## src/rtl/keypad_scan_pkg.sv

```systemverilog
// Shared types, key codes and helpers for the 4x4 keypad scanner.
package keypad_pkg;

  typedef enum logic [2:0] {
    ST_IDLE     = 3'd0,
    ST_SCAN     = 3'd1,
    ST_DEBOUNCE = 3'd2,
    ST_HELD     = 3'd3,
    ST_RELEASE  = 3'd4
  } kp_state_e;

  localparam logic [3:0] KEY_BKSP  = 4'hA;
  localparam logic [3:0] KEY_CLR   = 4'hB;
  localparam logic [3:0] KEY_ENTER = 4'hF;

  // (row,col) -> logical key code, row-major keypad layout:
  //   1 2 3 A / 4 5 6 B / 7 8 9 C / * 0 # D   with * = E and # = F
  function automatic logic [3:0] key_map(input logic [1:0] row, input logic [1:0] col);
    logic [3:0] code;
    case ({row, col})
      4'd0:    code = 4'h1;
      4'd1:    code = 4'h2;
      4'd2:    code = 4'h3;
      4'd3:    code = 4'hA;
      4'd4:    code = 4'h4;
      4'd5:    code = 4'h5;
      4'd6:    code = 4'h6;
      4'd7:    code = 4'hB;
      4'd8:    code = 4'h7;
      4'd9:    code = 4'h8;
      4'd10:   code = 4'h9;
      4'd11:   code = 4'hC;
      4'd12:   code = 4'hE;
      4'd13:   code = 4'h0;
      4'd14:   code = 4'hF;
      4'd15:   code = 4'hD;
      default: code = 4'h0;
    endcase
    return code;
  endfunction

  // Lowest-numbered active-low row: {found, index}.
  function automatic logic [2:0] first_low_row(input logic [3:0] row);
    logic [2:0] res;
    if (!row[0]) begin
      res = 3'b100;
    end else if (!row[1]) begin
      res = 3'b101;
    end else if (!row[2]) begin
      res = 3'b110;
    end else if (!row[3]) begin
      res = 3'b111;
    end else begin
      res = 3'b000;
    end
    return res;
  endfunction

  // Three BCD digits to binary (max 999 fits in 10 bits).
  function automatic logic [9:0] bcd3_to_bin(input logic [3:0] d2, input logic [3:0] d1,
                                              input logic [3:0] d0);
    logic [9:0] v;
    v = ({6'd0, d2} * 10'd100) + ({6'd0, d1} * 10'd10) + {6'd0, d0};
    return v;
  endfunction

endpackage

```

## src/rtl/keypad_scan_if.sv

```systemverilog
// CPU-facing memoryio bus of the keypad scanner.
interface keypad_scan_if;
  logic        key_cs;
  logic        key_read;
  logic [15:0] key_rdata;
  logic        key_valid;
  logic [3:0]  key_code;
  logic        key_pressed;

  modport master (
    output key_cs, key_read,
    input  key_rdata, key_valid, key_code, key_pressed
  );

  modport slave (
    input  key_cs, key_read,
    output key_rdata, key_valid, key_code, key_pressed
  );
endinterface

```

## src/rtl/keypad_scan_tick.sv

```systemverilog
// Scan-rate divider: one-cycle tick every SCAN_DIV clock cycles.
module keypad_tick
  import keypad_pkg::*;
#(
  parameter int SCAN_DIV = 50000
) (
  input  logic scan_clk,
  input  logic scan_rst,
  output logic tick
);

  localparam int CW = (SCAN_DIV > 1) ? $clog2(SCAN_DIV) : 1;
  localparam logic [CW-1:0] CNT_LAST = CW'(SCAN_DIV - 1);

  logic [CW-1:0] cnt_q, cnt_d;
  logic          tick_q, tick_d;

  // Wrap the counter and flag the wrap cycle.
  always_comb begin
    if (cnt_q == CNT_LAST) begin
      cnt_d  = '0;
      tick_d = 1'b1;
    end else begin
      cnt_d  = cnt_q + CW'(1);
      tick_d = 1'b0;
    end
  end

  // Divider registers.
  always_ff @(posedge scan_clk or posedge scan_rst) begin
    if (scan_rst) begin
      cnt_q  <= '0;
      tick_q <= 1'b0;
    end else begin
      cnt_q  <= cnt_d;
      tick_q <= tick_d;
    end
  end

  assign tick = tick_q;

endmodule

```

## src/rtl/keypad_scan.sv

```systemverilog
// 4x4 matrix keypad scanner with debounce and a 3-digit decimal entry buffer.
// Rows are synchronised through two flops; SCAN_DIV must leave at least three
// cycles between ticks so a new column drive is visible at the next sample.
module keypad_scan
  import keypad_pkg::*;
#(
  parameter int SCAN_DIV  = 50000,
  parameter int DEB_TICKS = 4
) (
  input  logic          scan_clk,
  input  logic          scan_rst,
  input  logic [3:0]    key_row,
  output logic [3:0]    key_col,
  keypad_scan_if.slave  bus
);

  localparam int DW = (DEB_TICKS > 1) ? $clog2(DEB_TICKS) : 1;
  localparam logic [DW-1:0] DEB_LAST = DW'(DEB_TICKS - 1);

  logic            tick_s;
  logic [3:0]      row_meta_q, row_meta_d, row_sync_q, row_sync_d;
  kp_state_e       state_q, state_d;
  logic [1:0]      col_idx_q, col_idx_d, row_idx_q, row_idx_d;
  logic [DW-1:0]   deb_cnt_q, deb_cnt_d;
  logic [3:0]      key_col_q, key_col_d;
  logic [3:0]      key_code_q, key_code_d;
  logic            key_pressed_q, key_pressed_d;
  logic            key_valid_q, key_valid_d;
  logic [2:0][3:0] digits_q, digits_d;
  logic [1:0]      count_q, count_d;
  logic [9:0]      value_q, value_d;
  logic            accept_s, any_low_s, read_s;
  logic [2:0]      low_s;
  logic [3:0]      accept_code_s;

  keypad_tick #(.SCAN_DIV(SCAN_DIV)) u_tick (
    .scan_clk (scan_clk),
    .scan_rst (scan_rst),
    .tick     (tick_s)
  );

  // Two-flop synchroniser for the asynchronous row lines.
  always_comb begin
    row_meta_d = key_row;
    row_sync_d = row_meta_q;
  end

  // Scan FSM: next state, column pointer, debounce count and key acceptance.
  always_comb begin
    state_d       = state_q;
    col_idx_d     = col_idx_q;
    row_idx_d     = row_idx_q;
    deb_cnt_d     = deb_cnt_q;
    accept_s      = 1'b0;
    any_low_s     = (row_sync_q != 4'hF);
    low_s         = first_low_row(row_sync_q);
    accept_code_s = key_map(row_idx_q, col_idx_q);
    if (tick_s) begin
      case (state_q)
        ST_IDLE: begin
          if (any_low_s) begin
            state_d   = ST_SCAN;
            col_idx_d = 2'd0;
          end else begin
            state_d = ST_IDLE;
          end
        end
        ST_SCAN: begin
          if (low_s[2]) begin
            state_d   = ST_DEBOUNCE;
            row_idx_d = low_s[1:0];
            deb_cnt_d = '0;
          end else if (col_idx_q == 2'd3) begin
            state_d = ST_IDLE;
          end else begin
            col_idx_d = col_idx_q + 2'd1;
          end
        end
        ST_DEBOUNCE: begin
          if (low_s[2] && (low_s[1:0] == row_idx_q)) begin
            if (deb_cnt_q == DEB_LAST) begin
              state_d  = ST_HELD;
              accept_s = 1'b1;
            end else begin
              deb_cnt_d = deb_cnt_q + DW'(1);
            end
          end else begin
            state_d = ST_IDLE;
          end
        end
        ST_HELD: begin
          if (!any_low_s) begin
            state_d   = ST_RELEASE;
            deb_cnt_d = '0;
          end else begin
            state_d = ST_HELD;
          end
        end
        ST_RELEASE: begin
          if (any_low_s) begin
            state_d = ST_HELD;
          end else if (deb_cnt_q == DEB_LAST) begin
            state_d = ST_IDLE;
          end else begin
            deb_cnt_d = deb_cnt_q + DW'(1);
          end
        end
        default: state_d = ST_IDLE;
      endcase
    end else begin
      state_d = state_q;
    end
    case (state_d)
      ST_IDLE: key_col_d = 4'b0000;
      default: key_col_d = ~(4'b0001 << col_idx_d);
    endcase
  end

  // Entry buffer, key event outputs and the CPU valid flag.
  always_comb begin
    read_s        = bus.key_cs && bus.key_read;
    key_code_d    = key_code_q;
    key_pressed_d = 1'b0;
    digits_d      = digits_q;
    count_d       = count_q;
    value_d       = bcd3_to_bin(digits_q[2], digits_q[1], digits_q[0]);
    if (accept_s) begin
      key_code_d    = accept_code_s;
      key_pressed_d = 1'b1;
      if (accept_code_s <= 4'd9) begin
        if (count_q != 2'd3) begin
          digits_d = {digits_q[1], digits_q[0], accept_code_s};
          count_d  = count_q + 2'd1;
        end else begin
          count_d = count_q;
        end
      end else begin
        case (accept_code_s)
          KEY_BKSP: begin
            if (count_q != 2'd0) begin
              digits_d = {4'd0, digits_q[2], digits_q[1]};
              count_d  = count_q - 2'd1;
            end else begin
              count_d = count_q;
            end
          end
          KEY_CLR: begin
            digits_d = '0;
            count_d  = 2'd0;
          end
          default: count_d = count_q;
        endcase
      end
    end else begin
      key_code_d = key_code_q;
    end
    // A fresh enter outranks a concurrent read-acknowledge.
    if (accept_s && (accept_code_s == KEY_ENTER)) begin
      key_valid_d = 1'b1;
    end else if (read_s && key_valid_q) begin
      key_valid_d = 1'b0;
    end else begin
      key_valid_d = key_valid_q;
    end
  end

  // Scan FSM state register and column drive.
  always_ff @(posedge scan_clk or posedge scan_rst) begin
    if (scan_rst) begin
      state_q   <= ST_IDLE;
      col_idx_q <= 2'd0;
      row_idx_q <= 2'd0;
      deb_cnt_q <= '0;
      key_col_q <= 4'b0000;
    end else begin
      state_q   <= state_d;
      col_idx_q <= col_idx_d;
      row_idx_q <= row_idx_d;
      deb_cnt_q <= deb_cnt_d;
      key_col_q <= key_col_d;
    end
  end

  // Synchroniser, entry buffer and output registers.
  always_ff @(posedge scan_clk or posedge scan_rst) begin
    if (scan_rst) begin
      row_meta_q    <= 4'hF;
      row_sync_q    <= 4'hF;
      key_code_q    <= 4'h0;
      key_pressed_q <= 1'b0;
      key_valid_q   <= 1'b0;
      digits_q      <= '0;
      count_q       <= 2'd0;
      value_q       <= 10'd0;
    end else begin
      row_meta_q    <= row_meta_d;
      row_sync_q    <= row_sync_d;
      key_code_q    <= key_code_d;
      key_pressed_q <= key_pressed_d;
      key_valid_q   <= key_valid_d;
      digits_q      <= digits_d;
      count_q       <= count_d;
      value_q       <= value_d;
    end
  end

  assign key_col         = key_col_q;
  assign bus.key_code    = key_code_q;
  assign bus.key_pressed = key_pressed_q;
  assign bus.key_valid   = key_valid_q;
  assign bus.key_rdata   = read_s ? {6'd0, value_q} : 16'd0;

endmodule

```

## src/flat_wrapper.sv

```systemverilog
// flat-port wrapper written by rule: the top's interface ports become plain ports
module keypad_scan_flat import keypad_pkg::*;
#(
  parameter int SCAN_DIV  = 50000,
  parameter int DEB_TICKS = 4
)
  (scan_clk, scan_rst, key_row, key_col, bus_key_cs, bus_key_read, bus_key_rdata, bus_key_valid, bus_key_code, bus_key_pressed);
  keypad_scan_if bus_i ();
  input  logic scan_clk;
  input  logic scan_rst;
  input  logic [3:0] key_row;
  output logic [3:0] key_col;
  input wire logic [$bits(bus_i.key_cs)-1:0] bus_key_cs;
  input wire logic [$bits(bus_i.key_read)-1:0] bus_key_read;
  output wire logic [$bits(bus_i.key_rdata)-1:0] bus_key_rdata;
  output wire logic [$bits(bus_i.key_valid)-1:0] bus_key_valid;
  output wire logic [$bits(bus_i.key_code)-1:0] bus_key_code;
  output wire logic [$bits(bus_i.key_pressed)-1:0] bus_key_pressed;
  assign bus_i.key_cs = bus_key_cs;
  assign bus_i.key_read = bus_key_read;
  assign bus_key_rdata = bus_i.key_rdata;
  assign bus_key_valid = bus_i.key_valid;
  assign bus_key_code = bus_i.key_code;
  assign bus_key_pressed = bus_i.key_pressed;
  keypad_scan #(.SCAN_DIV(SCAN_DIV), .DEB_TICKS(DEB_TICKS)) u_core (.scan_clk(scan_clk), .scan_rst(scan_rst), .key_row(key_row), .key_col(key_col), .bus(bus_i));
endmodule
```

## config.mk

```make
export PLATFORM = ihp-sg13g2
export DESIGN_NAME = keypad_scan_flat
export DESIGN_NICKNAME = d
export VERILOG_FILES = /design/src/rtl/keypad_scan_pkg.sv /design/src/rtl/keypad_scan_if.sv /design/src/rtl/keypad_scan_tick.sv /design/src/rtl/keypad_scan.sv /design/src/flat_wrapper.sv
export SDC_FILE = /design/constraint.sdc
export NUM_CORES = 1
export LEC_CHECK = 0
export BUFFER_PORTS_ARGS = -buffer_cell sg13g2_buf_2
export CAP_MARGIN = 40
export CORE_MARGIN = 25
export CORE_UTILIZATION = 37
export CTS_CLUSTER_DIAMETER = 60
export DETAILED_ROUTE_END_ITERATION = 10
export PLACE_DENSITY = 0.55
export SETUP_SLACK_MARGIN = 0.3
export SYNTH_ARGS = -nofsm -noshare
export SYNTH_HDL_FRONTEND = slang
export SYNTH_SLANG_ARGS = --single-unit
export TNS_END_PERCENT = 5
```

## constraint.sdc

```tcl
create_clock -name scan_clk -period 4.95 [get_ports scan_clk]
set_input_delay 0.495 -clock scan_clk [delete_from_list [all_inputs] [get_ports scan_clk]]
set_output_delay 0.495 -clock scan_clk [all_outputs]
set_load 0.02 [all_outputs]
```

==> qor.csv <==
stage,metric,value,unit
die,die-area,0.0374,sq mm
clocking,cts_buffers,17,
clocking,clockBufferDepth,2,
placed_design,dp.cells,522,
critical_path,r2r_cells,10,
cells_and_area,final_nets,549,
yosys,synth.area.top_cells,"dfrbpq_1 (44%), o21ai_1 (6.1%), xnor2_1 (5.1%)",
timing,drv_fanout,1,
worst_hold_path,min_path_cells,0,
cells_and_area,n_fill_cell,1229,
placed_design,finalWeightedCongestion,0.503,
yosys,ys_top_cells_by_count,"dfrbpq_1 (68), o21ai_1 (51), nand2_1 (49), nor2_1 (44), a21oi_1 (36)",
drt,drt_pass1_iterations,5,
clocking,cts_setup_buffers,0,
timing,min_period_over_period,43.1,%
timing,relSlewSlack,82.9,%
placed_design,io_buffer_count,27,
cells_and_area,multiInputGateArea,0.00358,sq mm
critical_path,r2r_end,u_core.digits_q[10],
clocking,cts_hold_repair.buffers,0,
pwr,p_leak,764,nW
die,num_io_pins,34,
die,start_util,38.2,%
die,rows,37,
global_routing,grt_pass1_vias,3410,
clocking,clk_latency,0.29,ns
timing,setup_viol,0,
drt,drc,0,
global_routing,grt_usage,4.63,%
clocking,cts_resized,0,
global_routing,grt_pass1_wl,20.2,mm
critical_path,worstPathMaxFanout,8,
timing,whs,0.191,ns
cells_and_area,syn_to_final_growth,10.6,%
cells_and_area,instances_no_fill,551,
clocking,cts_tree,built,
timing,rsz0062_at_grt,false,
yosys,synth_most_common_cell,dfrbpq_1,
cells_and_area,fin_area,0.00842,sq mm
cells_and_area,register_area,0.00333,sq mm
drt,ant_nets,0,
drt,wl,12.4,mm
run_status,violations,fanout limit,
timing,fmaxAchievable,468,MHz
drt,viasPerCell,6.21,
die,n_tap_cell,0,
timing,setup-tns-final,0,ns
drt,wl_per_cell,22.5,um
drt,drt_iter0_markers,213,
global_routing,overflow,0,
critical_path,r2r_slack,2.81,ns
yosys,synth_area_leader_cell,dfrbpq_1,
clocking,cts_sinks,68,
drt,vias,3420,
yosys,ys_seq_area_share,43.8,%
flow_run,maxCapViolCount,0,
drt,dr_wl_metal4,333,um
cells_and_area,drive_above_1_share,9.44,%
yosys,ys_warn_count,1,
yosys,netlist_area,0.00761,sq mm
worst_hold_path,whs_endpoint,u_core.row_sync_q[1],
yosys,synth.avg_cell_area,15.1,sq um
placed_design,dpl_cell_area,0.00760,sq mm
die,core_area,0.0199,sq mm
cells_and_area,post-route-util,42.2,%
timing,finalHoldViolations,0,
timing,finClkSkew,0.0102,ns
timing,fin_crit,2.14,ns
die,die_x,193,um
drt,wl_metal3,5.50,mm
yosys,synth.distinct_cells,35,
cells_and_area,diodes,0,
pwr,peakVddDrop,0.00174,V
run_status,status,"complete, but fails checks",
clocking,cts_root_buf,buf_8,
worst_hold_path,hold_path_startpoint,u_core.row_meta_q[1],
critical_path,crit_arrival,2.29,ns
critical_path,timing.rr.start,u_core.row_idx_q[1],
die,die_y,193,um
worst_hold_path,hold_class,reg -> reg,
drt,wl_metal2,6.58,mm
critical_path,startpoint_type,flop,
timing,drv_slew,0,
global_routing,grt_max_degree,17,
clocking,h-tree-depth,4,
yosys,yosys.area.top_type_share,43.8,%
critical_path,crit_type,reg -> reg,
timing,worst_pin_slew,0.428,ns
yosys,ys.flop_type,dfrbpq_1,
yosys,synth_cells,504,
yosys,ys_ff_latch,68,
critical_path,crit_required,5.10,ns
critical_path,worst_setup_path_end_kind,flop,
clocking,clkTransAtPathRegs,0.03,ns
placed_design,dp_hpwl,9.43,mm
global_routing,grt_antenna_before_repair,0,
pwr,p_per_area,172,mW/mm^2
## per-layer routing
metal   share of wire (%)  track usage, %
Metal3                 44            7.57
Metal4                2.7               0
Metal5                  0               0
Metal2                 53            11.4
## cells by family after synthesis
group | synth area share [%]
compound gates | 15.5
xor+xnor | 7.06
simple gates | 22.3
buf+inv | 9.13
mux | 2.15
other cells | 0.0954
flops | 43.8
## critical path, cell delays in order, from the launching register on
cell      delay [ns]
dfrbpq_1        0.19
buf_1           0.16
inv_1           0.17
nor2_1          0.09
a221oi_1        0.10
nor4_1          0.21
nand2b_1        0.28
or4_1           0.36
buf_1           0.17
buf_1           0.16
o21ai_1         0.11
## worst max-delay path by stage
stage / start / end / slack [ns]
after detailed placement: u_core.row_idx_q[1] / u_core.digits_q[10] / 2.77
after global routing: u_core.row_idx_q[1] / u_core.digits_q[8] / 2.55
after CTS: u_core.row_idx_q[1] / u_core.digits_q[10] / 2.76
after floorplan: scan_rst / u_core.bus.key_code[0] / 3.06
final: u_core.row_idx_q[1] / u_core.digits_q[10] / 2.81
after global placement: u_core.row_idx_q[1] / u_core.digits_q[10] / 2.78
## registers in the layout, summed over array words and instances, names as in the netlist
| name | count |
|---|---|
| u_core.row_meta_q | 4 |
| u_core.digits_q | 12 |
| u_core.bus.key_code | 4 |
| u_core.bus.key_valid | 1 |
| u_core.row_idx_q | 2 |
| u_core.u_tick.cnt_q | 16 |
| u_core.count_q | 2 |
| u_core.deb_cnt_q | 2 |
| u_core.col_idx_q | 2 |
| u_core.row_sync_q | 4 |
| u_core.value_q | 10 |
| u_core.state_q | 3 |
| u_core.bus.key_pressed | 1 |
| u_core.key_col | 4 |
| u_core.u_tick.tick | 1 |
## where the power goes
part | switching (W) | total, W | internal, W
registers | 0.00000142 | 0.000743 | 0.000741
clock network | 0.000200 | 0.000690 | 0.000490
logic | 0.0000116 | 0.0000162 | 0.00000451
## metrics by stage
stage	power (W)	worst slack, ns
6_report	0.00145	2.81
2_1_floorplan	0.000761	3.06
5_1_grt	0.00149	2.55
3_5_place_dp	0.000766	2.77
3_3_place_gp	0.000765	2.78
4_1_cts	0.00147	2.76
## cell usage in the layout (no fill, tap or decap), types with 4 or more instances in the layout
cell / instances
a21o_1: 6
a21oi_1: 36
a221oi_1: 12
a22oi_1: 13
and2_1: 21
and3_1: 4
buf_1: 35
buf_16: 16
buf_2: 27
dfrbpq_1: 68
inv_1: 36
mux2_1: 9
nand2_1: 49
nand2b_1: 13
nand3_1: 13
nand4_1: 6
nor2_1: 44
nor2b_1: 6
nor3_1: 12
nor4_1: 5
o21ai_1: 51
or2_1: 7
or3_1: 4
tielo: 6
xnor2_1: 27
xor2_1: 10
## final cells by class
cell class / instances / area share [%]
tie cells: 6 / 0.517
clock inverters: 12 / 0.776
clock buffers: 17 / 8.90
inverters: 27 / 1.81
flip-flops and latches: 68 / 39.6
multi-input cells: 359 / 42.5
repair buffers: 62 / 5.93
No activity file was read; power rests on OpenSTA's default activity.
